**src/rtl/nq_accumulator.sv**
```systemverilog
// Sums NR_OF_TERMS_P sign-magnitude NQ products per frame into a wide signed accumulator.
// It emits one saturated sign-magnitude result per frame through a one-deep valid/ready register.
module nq_accumulator #(
    parameter int N_BITS_P      = 32,
    parameter int Q_BITS_P      = 15,
    parameter int NR_OF_TERMS_P = 16,
    parameter int ACC_BITS_P    = N_BITS_P + $clog2(NR_OF_TERMS_P) + 1
) (
    input  logic                clk,
    input  logic                rst_n,
    input  logic                ing_valid,
    output logic                ing_ready,
    input  logic [N_BITS_P-1:0] ing_product,
    input  logic                ing_overflow,
    output logic                egr_valid,
    input  logic                egr_ready,
    output logic [N_BITS_P-1:0] egr_sum,
    output logic                egr_overflow,
    output logic                sr_dropped
);

    localparam int CNT_W = $clog2(NR_OF_TERMS_P);
    localparam logic [CNT_W-1:0] LAST_C = CNT_W'(NR_OF_TERMS_P - 1);
    localparam logic [ACC_BITS_P-1:0] MAX_C = {{(ACC_BITS_P-N_BITS_P+1){1'b0}}, {(N_BITS_P-1){1'b1}}};

    if (NR_OF_TERMS_P < 2 || Q_BITS_P >= N_BITS_P) begin : g_bad_params
        $error("nq_accumulator: NR_OF_TERMS_P must be >= 2 and Q_BITS_P < N_BITS_P");
    end

    // Sign-magnitude to two's complement; -0 naturally maps to 0.
    function automatic logic signed [ACC_BITS_P-1:0] to_acc(input logic [N_BITS_P-1:0] p);
        logic signed [ACC_BITS_P-1:0] mag;
        mag = $signed({{(ACC_BITS_P-N_BITS_P+1){1'b0}}, p[N_BITS_P-2:0]});
        if (p[N_BITS_P-1]) begin
            to_acc = -mag;
        end else begin
            to_acc = mag;
        end
    endfunction

    // Returns {saturated, sign, magnitude}; a zero sum always carries sign 0.
    function automatic logic [N_BITS_P:0] to_nq(input logic signed [ACC_BITS_P-1:0] s);
        logic [ACC_BITS_P-1:0] abs_v;
        logic                  sign_v;
        sign_v = s[ACC_BITS_P-1];
        if (sign_v) begin
            abs_v = ACC_BITS_P'(-s);
        end else begin
            abs_v = ACC_BITS_P'(s);
        end
        if (abs_v > MAX_C) begin
            to_nq = {1'b1, sign_v, {(N_BITS_P-1){1'b1}}};
        end else begin
            to_nq = {1'b0, sign_v, abs_v[N_BITS_P-2:0]};
        end
    endfunction

    logic signed [ACC_BITS_P-1:0] acc_r;
    logic [CNT_W-1:0]             cnt_r;
    logic                         frame_ovf_r;
    logic                         alive_r;
    logic                         egr_valid_r;
    logic [N_BITS_P-1:0]          egr_sum_r;
    logic                         egr_overflow_r;
    logic                         sr_dropped_r;

    logic                         last_s;
    logic                         take_s;
    logic signed [ACC_BITS_P-1:0] sum_s;
    logic [N_BITS_P:0]            res_s;

    // The last term is only refused when the result slot stays occupied through this cycle.
    assign last_s    = (cnt_r == LAST_C);
    assign ing_ready = alive_r && !(egr_valid_r && last_s && !egr_ready);
    assign take_s    = ing_valid && ing_ready;
    assign sum_s     = acc_r + to_acc(ing_product);
    assign res_s     = to_nq(sum_s);

    // Frame accumulation: sum, term counter and frame overflow flag.
    always_ff @(posedge clk or negedge rst_n) begin
        if (!rst_n) begin
            acc_r       <= '0;
            cnt_r       <= '0;
            frame_ovf_r <= 1'b0;
            alive_r     <= 1'b0;
        end else begin
            alive_r <= 1'b1;
            if (take_s && last_s) begin
                acc_r       <= '0;
                cnt_r       <= '0;
                frame_ovf_r <= 1'b0;
            end else if (take_s) begin
                acc_r       <= sum_s;
                cnt_r       <= cnt_r + CNT_W'(1);
                frame_ovf_r <= frame_ovf_r | ing_overflow;
            end else begin
                acc_r       <= acc_r;
                cnt_r       <= cnt_r;
                frame_ovf_r <= frame_ovf_r;
            end
        end
    end

    // Result register; a completing frame overwrites a result handed off in the same cycle.
    always_ff @(posedge clk or negedge rst_n) begin
        if (!rst_n) begin
            egr_valid_r    <= 1'b0;
            egr_sum_r      <= '0;
            egr_overflow_r <= 1'b0;
        end else if (take_s && last_s) begin
            egr_valid_r    <= 1'b1;
            egr_sum_r      <= res_s[N_BITS_P-1:0];
            egr_overflow_r <= frame_ovf_r | ing_overflow | res_s[N_BITS_P];
        end else if (egr_valid_r && egr_ready) begin
            egr_valid_r    <= 1'b0;
        end else begin
            egr_valid_r    <= egr_valid_r;
        end
    end

    // Sticky record of products offered while refused.
    always_ff @(posedge clk or negedge rst_n) begin
        if (!rst_n) begin
            sr_dropped_r <= 1'b0;
        end else if (ing_valid && !ing_ready) begin
            sr_dropped_r <= 1'b1;
        end else begin
            sr_dropped_r <= sr_dropped_r;
        end
    end

    assign egr_valid    = egr_valid_r;
    assign egr_sum      = egr_sum_r;
    assign egr_overflow = egr_overflow_r;
    assign sr_dropped   = sr_dropped_r;

endmodule
```
**config.mk**
```make
export PLATFORM = ihp-sg13g2
export DESIGN_NAME = nq_accumulator
export DESIGN_NICKNAME = d
export VERILOG_FILES = /design/src/rtl/nq_accumulator.sv
export SDC_FILE = /design/constraint.sdc
export NUM_CORES = 1
export LEC_CHECK = 0
export BUFFER_PORTS_ARGS = -buffer_cell sg13g2_buf_4
export CAP_MARGIN = 20
export CORE_UTILIZATION = 58
export DETAILED_ROUTE_END_ITERATION = 10
export GPL_ROUTABILITY_DRIVEN = 0
export PLACE_DENSITY = 0.77
export SYNTH_ARGS = -nofsm -noshare
export SYNTH_HDL_FRONTEND = slang
export SYNTH_SLANG_ARGS = --single-unit
```
**constraint.sdc**
```tcl
create_clock -name clk -period 4.4 [get_ports clk]
set_input_delay 0.44 -clock clk [delete_from_list [all_inputs] [get_ports clk]]
set_output_delay 0.44 -clock clk [all_outputs]
set_load 0.01 [all_outputs]
```
==> impl_metrics.toml, run 1 <==
[global_route]
grt_pass1_wl_um = 64900
track_usage = 0.121
gr-total-overflow = 0
grt_max_degree = 17
grt_pass1_vias = 10300
antenna_found_initial = 0

[setup_path]
required_ps = 4570
worst_setup_path_end_kind = "flop"
r2r_slack_ps = 780
start_kind = "input port"
arrival_ps = 4150
path_max_fanout = 8
critPathKind = "in2reg"

[die]
io-pin-count = 73
core_um2 = 29600
rows = 45
floorplan.initialDensity = 0.597
tap_cells = 0
die_w_um = 209
die_y_um = 209
dieArea_um2 = 43900

[clock_network]
hold_buffers = 0
cts_root_buf = "buf_8"
cts_buffer_depth = 2
htree_levels = 4
clk_pin_slew_ps = 30
cts_tree = "done"
cts_setup_buffers = 0
clock-sinks = 78
numCtsBuffers = 17
clk_latency_ps = 300
cts_resized = 0

[logic_synthesis]
synth-simple-area-share = 0.346
synthMuxAreaShare = 0.0123
ys_ff_latch = 78
synth_comb_area_leader = "simple AND/OR/NAND/NOR gates"
synthTopCellsByCount = "141 x nand2_1, 129 x o21ai_1, 103 x inv_1, 102 x a21oi_1, 100 x nor2_1"
yosysMostFrequentCell = "nand2_1"
seq_area_frac_synth = 0.216
synthTopCellsByArea = "dfrbpq_1 22%, xnor2_1 7.2%, o21ai_1 6.6%, nand2_1 5.8%, a21oi_1 5.2%"
syn_inst = 1487
synth_compound_area_frac = 0.211
syn-cell-area_um2 = 17700
synth.distinct_cells = 36
yosysWarningCount = 1
synth_top_cell_by_area = "dfrbpq_1"
syn_avg_cell_area_um2 = 11.9
synth-xor-area-share = 0.106
synth_nets = 1524
ys.flop_type = "dfrbpq_1"
synth_top_area_share = 0.216

[sta]
fmax_mhz = 251
fanout_violations = 1
fin_setup_tns_ps = 0
skew_ps = 10.7
slew-limit-headroom = 0.841
period_share = 0.904
rsz0062_at_grt = "false"
fin_ws_ps = 422
setup_viol = 0
tightest_slew_ps = 399
finalMaxSlewViolations = 0
hold_viol_final = 0
fin_crit_ps = 3980

[pwr]
ir_drop_mv = 11.4
p_seq_frac = 0.297
power_density_nw_per_um2 = 244
cellInternalPower_mw = 2.70
pwr-share-comb = 0.534
p_clk_frac = 0.169
power_leakage_nw = 748
power.switching_mw = 1.96
switching_share = 0.421

[finish]
area_growth_pct = 8.38
fillers = 1596
layout-drive-gt1-share = 0.0713
n_antenna_cell = 0
nNetsFinal = 1607
regArea_um2 = 3820
multi_input_area_um2 = 11900

[run_status]
violations = "fanout limit"
status = "finished, violations left"

[drt]
routedWlPerCell_um = 25.7
route.detailed.drc = 0
drt-initial-drc-count = 956
vias = 10900
ant_nets = 0
dr.pass1.iters = 5
finalWirelength_um = 40300
viasPerCell = 6.93

[worst_hold_path]
hold_class = "reg2reg"

[placed_design]
io_buffers = 72
pre_cts_slack_ps = 230
hpwl_um = 32700

[flow_run]
max_cap_viol_count = 0
power groups by stage:
stage | sequential (mW) | combinational, mW | clock (mW)
detailed placement | 1.39 | 2.44 | 0
global placement | 1.39 | 2.40 | 0
floorplan | 1.26 | 1.97 | 0
finish | 1.39 | 2.49 | 0.787
global route | 1.41 | 2.75 | 0.821
CTS | 1.38 | 2.46 | 0.794
flip-flops by register name, summed over array words and instances (netlist names):
name and count:
cnt_r 4, frame_ovf_r 1, egr_sum 32, alive_r 1
egr_valid 1, sr_dropped 1, egr_overflow 1, acc_r 37
metrics by stage:
stage               hold WS (ps)  utilization  total power, mW  area [um2]  instances
finish                       280        0.648             4.67       19100       1570
global route                 298        0.648             4.98       19100       1570
CTS                          282        0.648             4.64       19100       1570
detailed placement           274        0.622             3.83       18400       1551
global placement             270        0.622             3.79       18400       1551
floorplan                    262            -             3.23       17700       1487
layout by cell type, fill, tap and decap left out, types with 50 or more instances in the layout:
cell      instances
dfrbpq_1         78
a22oi_1          65
nor3_1           61
xnor2_1          87
inv_1           105
buf_1           131
nor2_1          100
buf_4            73
a21oi_1         102
nand4_1          50
nand3_1          73
nand2_1         141
o21ai_1         129
worst paths after layout:
kind,end,startpoint,cells after the start
setup / recovery,egr_sum[18],ing_product[4],20
hold / removal,acc_r[20],acc_r[20],2
setup reg to reg,egr_sum[18],acc_r[0],18
hold reg to reg,acc_r[20],acc_r[20],2
max in group asynchronous,egr_sum[8],rst_n,5
min in group asynchronous,egr_sum[25],rst_n,1
cell type report:
class / count / share of cell area
Clock buffer: 17 / 0.0392
Inverter: 103 / 0.0293
Sequential cell: 78 / 0.200
Clock inverter: 2 / 0.000569
Tie cell: 1 / 0.000379
Multi-Input combinational cell: 1161 / 0.623
Timing Repair Buffer: 208 / 0.108
metal layers:
metal / vias to the layer above / wire length [um] / part of all wire / GRT usage
Metal5: - / 14 / 0.00035 / 0
Metal4: 4 / 2420 / 0.060 / 0.00200
Metal3: 432 / 17700 / 0.44 / 0.187
Metal2: 5018 / 20200 / 0.50 / 0.311
Metal1: 5421 / - / - / -
kinds of logic after synthesis:
kind of cell    Yosys count
simple gates            656
compound gates          364
buf+inv                 247
xor+xnor                129
flops                    78
mux                      12
other cells               1
worst max-delay path, cell delays in order:
cell and delay [ps]:
buf_4 80, nor4_1 260, nand4_1 420, buf_1 260
nor4_2 250, nor2_1 180, xnor2_1 130, a21oi_1 120
and3_1 100, a221oi_1 350, a21o_1 250, and3_1 200
or3_1 150, and3_1 160, o21ai_1 80, nor4_1 160
mux2_1 220, buf_4 180, buf_1 90, a22oi_1 60
Power figures use the tool's default switching activity.
==> inputs of run 2 (changes only) <==
BUFFER_PORTS_ARGS = default   (was -buffer_cell sg13g2_buf_4)
DONT_BUFFER_PORTS = 1   (was default)
PLACE_DENSITY = 0.74   (was 0.77)
==> run 2 against run 1 <==
The run still ends with fanout limit unresolved. Sequential share of layout area grew 1.7 points. First-iteration DRC count shrank 14%. Critical path depth is the same. Via count shrank 3.5%. Power shrank 3.1%. Setup slack gained 26 ps. Die area is the same. Register-to-register slack lost 130 ps. Worst hold slack lost 32 ps. Critical endpoint is now egr_sum[4]. Design area shrank 7.7%. Clock power is essentially flat. Routed wire length shrank 2.0%.
==> impl_metrics.toml, run 2 (synthesis gave the netlist of run 1 again) <==
[drt]
viasPerCell = 7.28
drt-initial-drc-count = 823
vias = 10500
routedWlPerCell_um = 27.4
ant_nets = 0
route.detailed.drc = 0
dr.pass1.iters = 5
finalWirelength_um = 39500

[setup_path]
critPathLaunch = "ing_product[1]"
required_ps = 4560
endpoint = "egr_sum[4]"
crit_path_top_delay_cell = "a221oi_1"
arrival_ps = 4120
start_kind = "input port"
timing.rr.end = "egr_sum[4]"
rr_startpoint = "acc_r[0]"
critical-path-max-stage-delay_ps = 280
reg2reg_depth = 19
path_max_fanout = 11
cpMostUsedCell = "buf_1"
worst_setup_path_end_kind = "flop"
critPathKind = "in2reg"
r2r_slack_ps = 650
path_cells = "nor4_2 -> buf_1 -> buf_1 -> buf_1 -> nand3_1 -> a221oi_1 -> a22oi_1 -> a221oi_1 -> or2_1 -> o21ai_1 -> xor2_1 -> or4_1 -> nor4_2 -> nand4_1 -> nor4_2 -> nor4_1 -> mux2_1 -> buf_1 -> buf_2 -> a22oi_1"

[pwr]
switching_share = 0.413
ir_drop_mv = 9.30
power_leakage_nw = 814
pwr-share-comb = 0.518
p_clk_frac = 0.173
power_density_nw_per_um2 = 256
power.switching_mw = 1.87
cellInternalPower_mw = 2.65
p_seq_frac = 0.309

[clock_network]
cts_buffer_depth = 2
hold_buffers = 0
clk_latency_ps = 300
numCtsBuffers = 17
cts_root_buf = "buf_8"
cts_resized = 0
clock-sinks = 78
cts_setup_buffers = 0
cts_tree = "done"
clk_pin_slew_ps = 30
htree_levels = 4

[global_route]
track_usage = 0.117
grt_max_degree = 105
gr-total-overflow = 0
grt_pass1_vias = 9936
antenna_found_initial = 0
grt_pass1_wl_um = 62900

[die]
floorplan.initialDensity = 0.597
core_um2 = 29600
die_w_um = 209
rows = 45
die_y_um = 209
io-pin-count = 73
dieArea_um2 = 43900
tap_cells = 0

[placed_design]
io_buffers = 0
pre_cts_slack_ps = 195
hpwl_um = 30400
post_dp_cell_area_um2 = 16900

[sta]
whs_ps = 248
rsz0062_at_grt = "false"
hold_viol_final = 0
setup_viol = 0
fin_crit_ps = 3950
tightest_slew_ps = 538
finalMaxSlewViolations = 0
skew_ps = 9.56
fin_setup_tns_ps = 0
period_share = 0.898
fanout_violations = 1
fmax_mhz = 253
slew-limit-headroom = 0.785
fin_ws_ps = 448

[finish]
top_register = "acc_r"
layout-drive-gt1-share = 0.0271
largest_reg_flops = 37
mostFrequentLayoutCell = "nand2_1"
nNetsFinal = 1478
area_growth_pct = 0.000255
final_cell_mix = "141 x nand2_1, 129 x o21ai_1, 105 x inv_1, 102 x a21oi_1, 100 x nor2_1"
fin_area_um2 = 17700
n_antenna_cell = 0

[run_status]
status = "finished, violations left"
violations = "fanout limit"

[flow_run]
max_cap_viol_count = 0

[worst_hold_path]
hold_class = "in2async"
## run 2: worst min-delay path by stage
stage | startpoint | to | slack [ps]
final | rst_n | egr_sum[26] | 250
after detailed placement | frame_ovf_r | frame_ovf_r | 280
after floorplan | frame_ovf_r | frame_ovf_r | 260
after global placement | acc_r[20] | acc_r[20] | 270
after global routing | ing_valid | sr_dropped | 230
after CTS | ing_valid | sr_dropped | 240
## run 2: final cells by class
class                      instances  area [um2]
fill                            1694       11900
tie                                1        7.26
sequential                        78        3820
multi-input combinational       1161       11900
clock buffer                      17         749
timing repair buffer              79         581
inverter                         103         561
clock inverter                     2        10.9
## run 2: power by group through the flow
stage               clock network [mW]  logic, mW  registers (mW)
finish                           0.784       2.34            1.40
floorplan                            0       1.97            1.26
global placement                     0       2.25            1.40
CTS                              0.793       2.31            1.39
global route                     0.821       2.57            1.42
detailed placement                   0       2.28            1.40
## run 2: worst max-delay path, delay by kind of cell
family,cells,cell delay [ps]
xor gates and xnor gates,1,180
and+or+nand+nor,8,1540
buffers and inverters,5,800
muxes,1,210
AOI/OAI and AO/OA,5,950
## run 2: metrics by stage
stage          total power [mW]  utilization  std cells
2_1_floorplan              3.23            -       1487
3_3_place_gp               3.65        0.572       1422
3_5_place_dp               3.68        0.572       1422
4_1_cts                    4.49        0.597       1441
5_1_grt                    4.81        0.597       1441
6_report                   4.52        0.597       1441
## run 2: layer usage
layer | global-route usage | routed length [um] | up-vias | part of all wire
Metal1 | - | - | 5150 | -
Metal2 | 0.299 | 19900 | 4940 | 0.50
Metal3 | 0.180 | 17400 | 395 | 0.44
Metal4 | 0.00250 | 2150 | 8 | 0.054
Metal5 | 0.00102 | 141 | - | 0.0036
==> inputs of run 3 (changes only) <==
CORE_MARGIN = 24   (was default)
==> run 3 against run 2 <==
The flow still finishes with violations (fanout limit). Sequential share of layout area barely moved. Non-clock buffer count fell by 2. Die area rose by 13%. Clock power barely moved. Via count fell by 1.3%. Setup slack improved by 100 ps. Power rose by 0.22%. First-iteration DRC count fell by 12%. Sequential cell count did not move. Final cell count fell by 0.14%. Count of clock-buffer cells in the layout did not move. Utilization fell by 0.20 points.
==> impl_metrics.toml, run 3 (synthesis gave the netlist of run 1 again) <==
[setup_path]
timing.rr.end = "egr_sum[29]"
critPathLaunch = "ing_product[4]"
cp_num_buf_inv = 4
rr_startpoint = "acc_r[0]"
arrival_ps = 4010
r2r_slack_ps = 620
cp.depth = 20
start_kind = "input port"
path_cells = "nor4_1 -> nand4_1 -> buf_2 -> nor4_1 -> buf_1 -> nand2_1 -> a21o_1 -> a221oi_1 -> or2_1 -> a21oi_1 -> nor3_2 -> nor4_1 -> a221oi_1 -> and3_1 -> a221oi_1 -> nor4_1 -> mux2_1 -> buf_4 -> buf_1 -> a22oi_1"
cpMostUsedCell = "nor4_1"
required_ps = 4560
endpoint = "egr_sum[29]"
path_max_fanout = 20
reg2reg_depth = 19
crit_family = "simple AND/OR/NAND/NOR gates"
crit_path_top_delay_cell = "nand4_1"
worst_setup_path_end_kind = "flop"
critical-path-max-stage-delay_ps = 410
critPathKind = "in2reg"

[drt]
routedWlPerCell_um = 27.6
drt-initial-drc-count = 721
dr.pass1.iters = 5
viasPerCell = 7.20
vias = 10400
finalWirelength_um = 39700
route.detailed.drc = 0
ant_nets = 0

[pwr]
power_leakage_nw = 819
p_clk_frac = 0.174
cellInternalPower_mw = 2.65
power_mw = 4.53
power_density_nw_per_um2 = 257
ir_drop_mv = 4.35
p_seq_frac = 0.308
switching_share = 0.415
power.switching_mw = 1.88
pwr-share-comb = 0.518

[global_route]
grt_pass1_vias = 9752
gr-total-overflow = 0
grt_pass1_wl_um = 62100
grt_max_degree = 105
track_usage = 0.105
antenna_found_initial = 0

[run_status]
status = "finished, violations left"
violations = "fanout limit"

[clock_network]
hold_buffers = 0
htree_levels = 4
cts_setup_buffers = 0
cts_resized = 0
clk_pin_slew_ps = 30
clock-sinks = 78
numCtsBuffers = 17
clk_latency_ps = 300
cts_root_buf = "buf_8"
cts_buffer_depth = 2
cts_tree = "done"

[die]
io-pin-count = 73
floorplan.initialDensity = 0.596
rows = 45
dieArea_um2 = 49500
tap_cells = 0
die_y_um = 222
die_w_um = 222
core_um2 = 29600

[placed_design]
post_dp_cell_area_um2 = 16900
dp_cells = 1420
hpwl_um = 30900
pre_cts_slack_ps = 313
io_buffers = 0

[sta]
skew_ps = 8.17
period_share = 0.875
rsz0062_at_grt = "false"
fin_ws_ps = 551
finalMaxSlewViolations = 0
hold_viol_final = 0
setup_viol = 0
fin_crit_ps = 3850
fmax_mhz = 260
tightest_slew_ps = 531
whs_ps = 248
fanout_violations = 1
slew-limit-headroom = 0.788
fin_setup_tns_ps = 0

[finish]
final_core_util = 0.595
area_growth_pct = -0.0615
top_register = "acc_r"
layout-drive-gt1-share = 0.0264
final_cells = 1439
largest_reg_flops = 37
n_antenna_cell = 0
mostFrequentLayoutCell = "nand2_1"
nNetsFinal = 1476
final_cell_mix = "141 x nand2_1, 129 x o21ai_1, 105 x inv_1, 102 x a21oi_1, 100 x nor2_1"
fin_area_um2 = 17600

[flow_run]
max_cap_viol_count = 0

[worst_hold_path]
hold_class = "in2async"
## run 3: changes by cell type in the layout (fill, tap and decap cells not counted), sizes merged
cell,previous run,this run
buf,96,94
## run 3: power by group through the flow
stage | Sequential [mW] | Clock, mW | Combinational, mW
floorplan | 1.26 | 0 | 1.97
detailed placement | 1.40 | 0 | 2.29
CTS | 1.39 | 0.796 | 2.31
global placement | 1.40 | 0 | 2.26
finish | 1.40 | 0.787 | 2.35
global route | 1.42 | 0.820 | 2.57
## run 3: final cells by class
cell class	instances	area [um2]
fill	1710	12000
multi-input combinational	1161	11900
sequential	78	3820
clock buffer	17	749
timing repair buffer	77	570
inverter	103	561
clock inverter	2	10.9
tie	1	7.26
## run 3: metal layers
metal	track usage	routed length (um)	up-vias
Metal5	0	91	-
Metal4	0.00224	2080	11
Metal3	0.169	17900	360
Metal2	0.258	19700	4838
Metal1	-	-	5151
## run 3: how the worst min path moves through the flow
stage               depth (start not counted)     endpoint        start  slack, ps
finish                                      0   sr_dropped        rst_n        250
global route                                2   sr_dropped    ing_valid        240
CTS                                         2   sr_dropped    ing_valid        240
detailed placement                          2  frame_ovf_r  frame_ovf_r        290
global placement                            2  frame_ovf_r  frame_ovf_r        280
floorplan                                   2  frame_ovf_r  frame_ovf_r        260
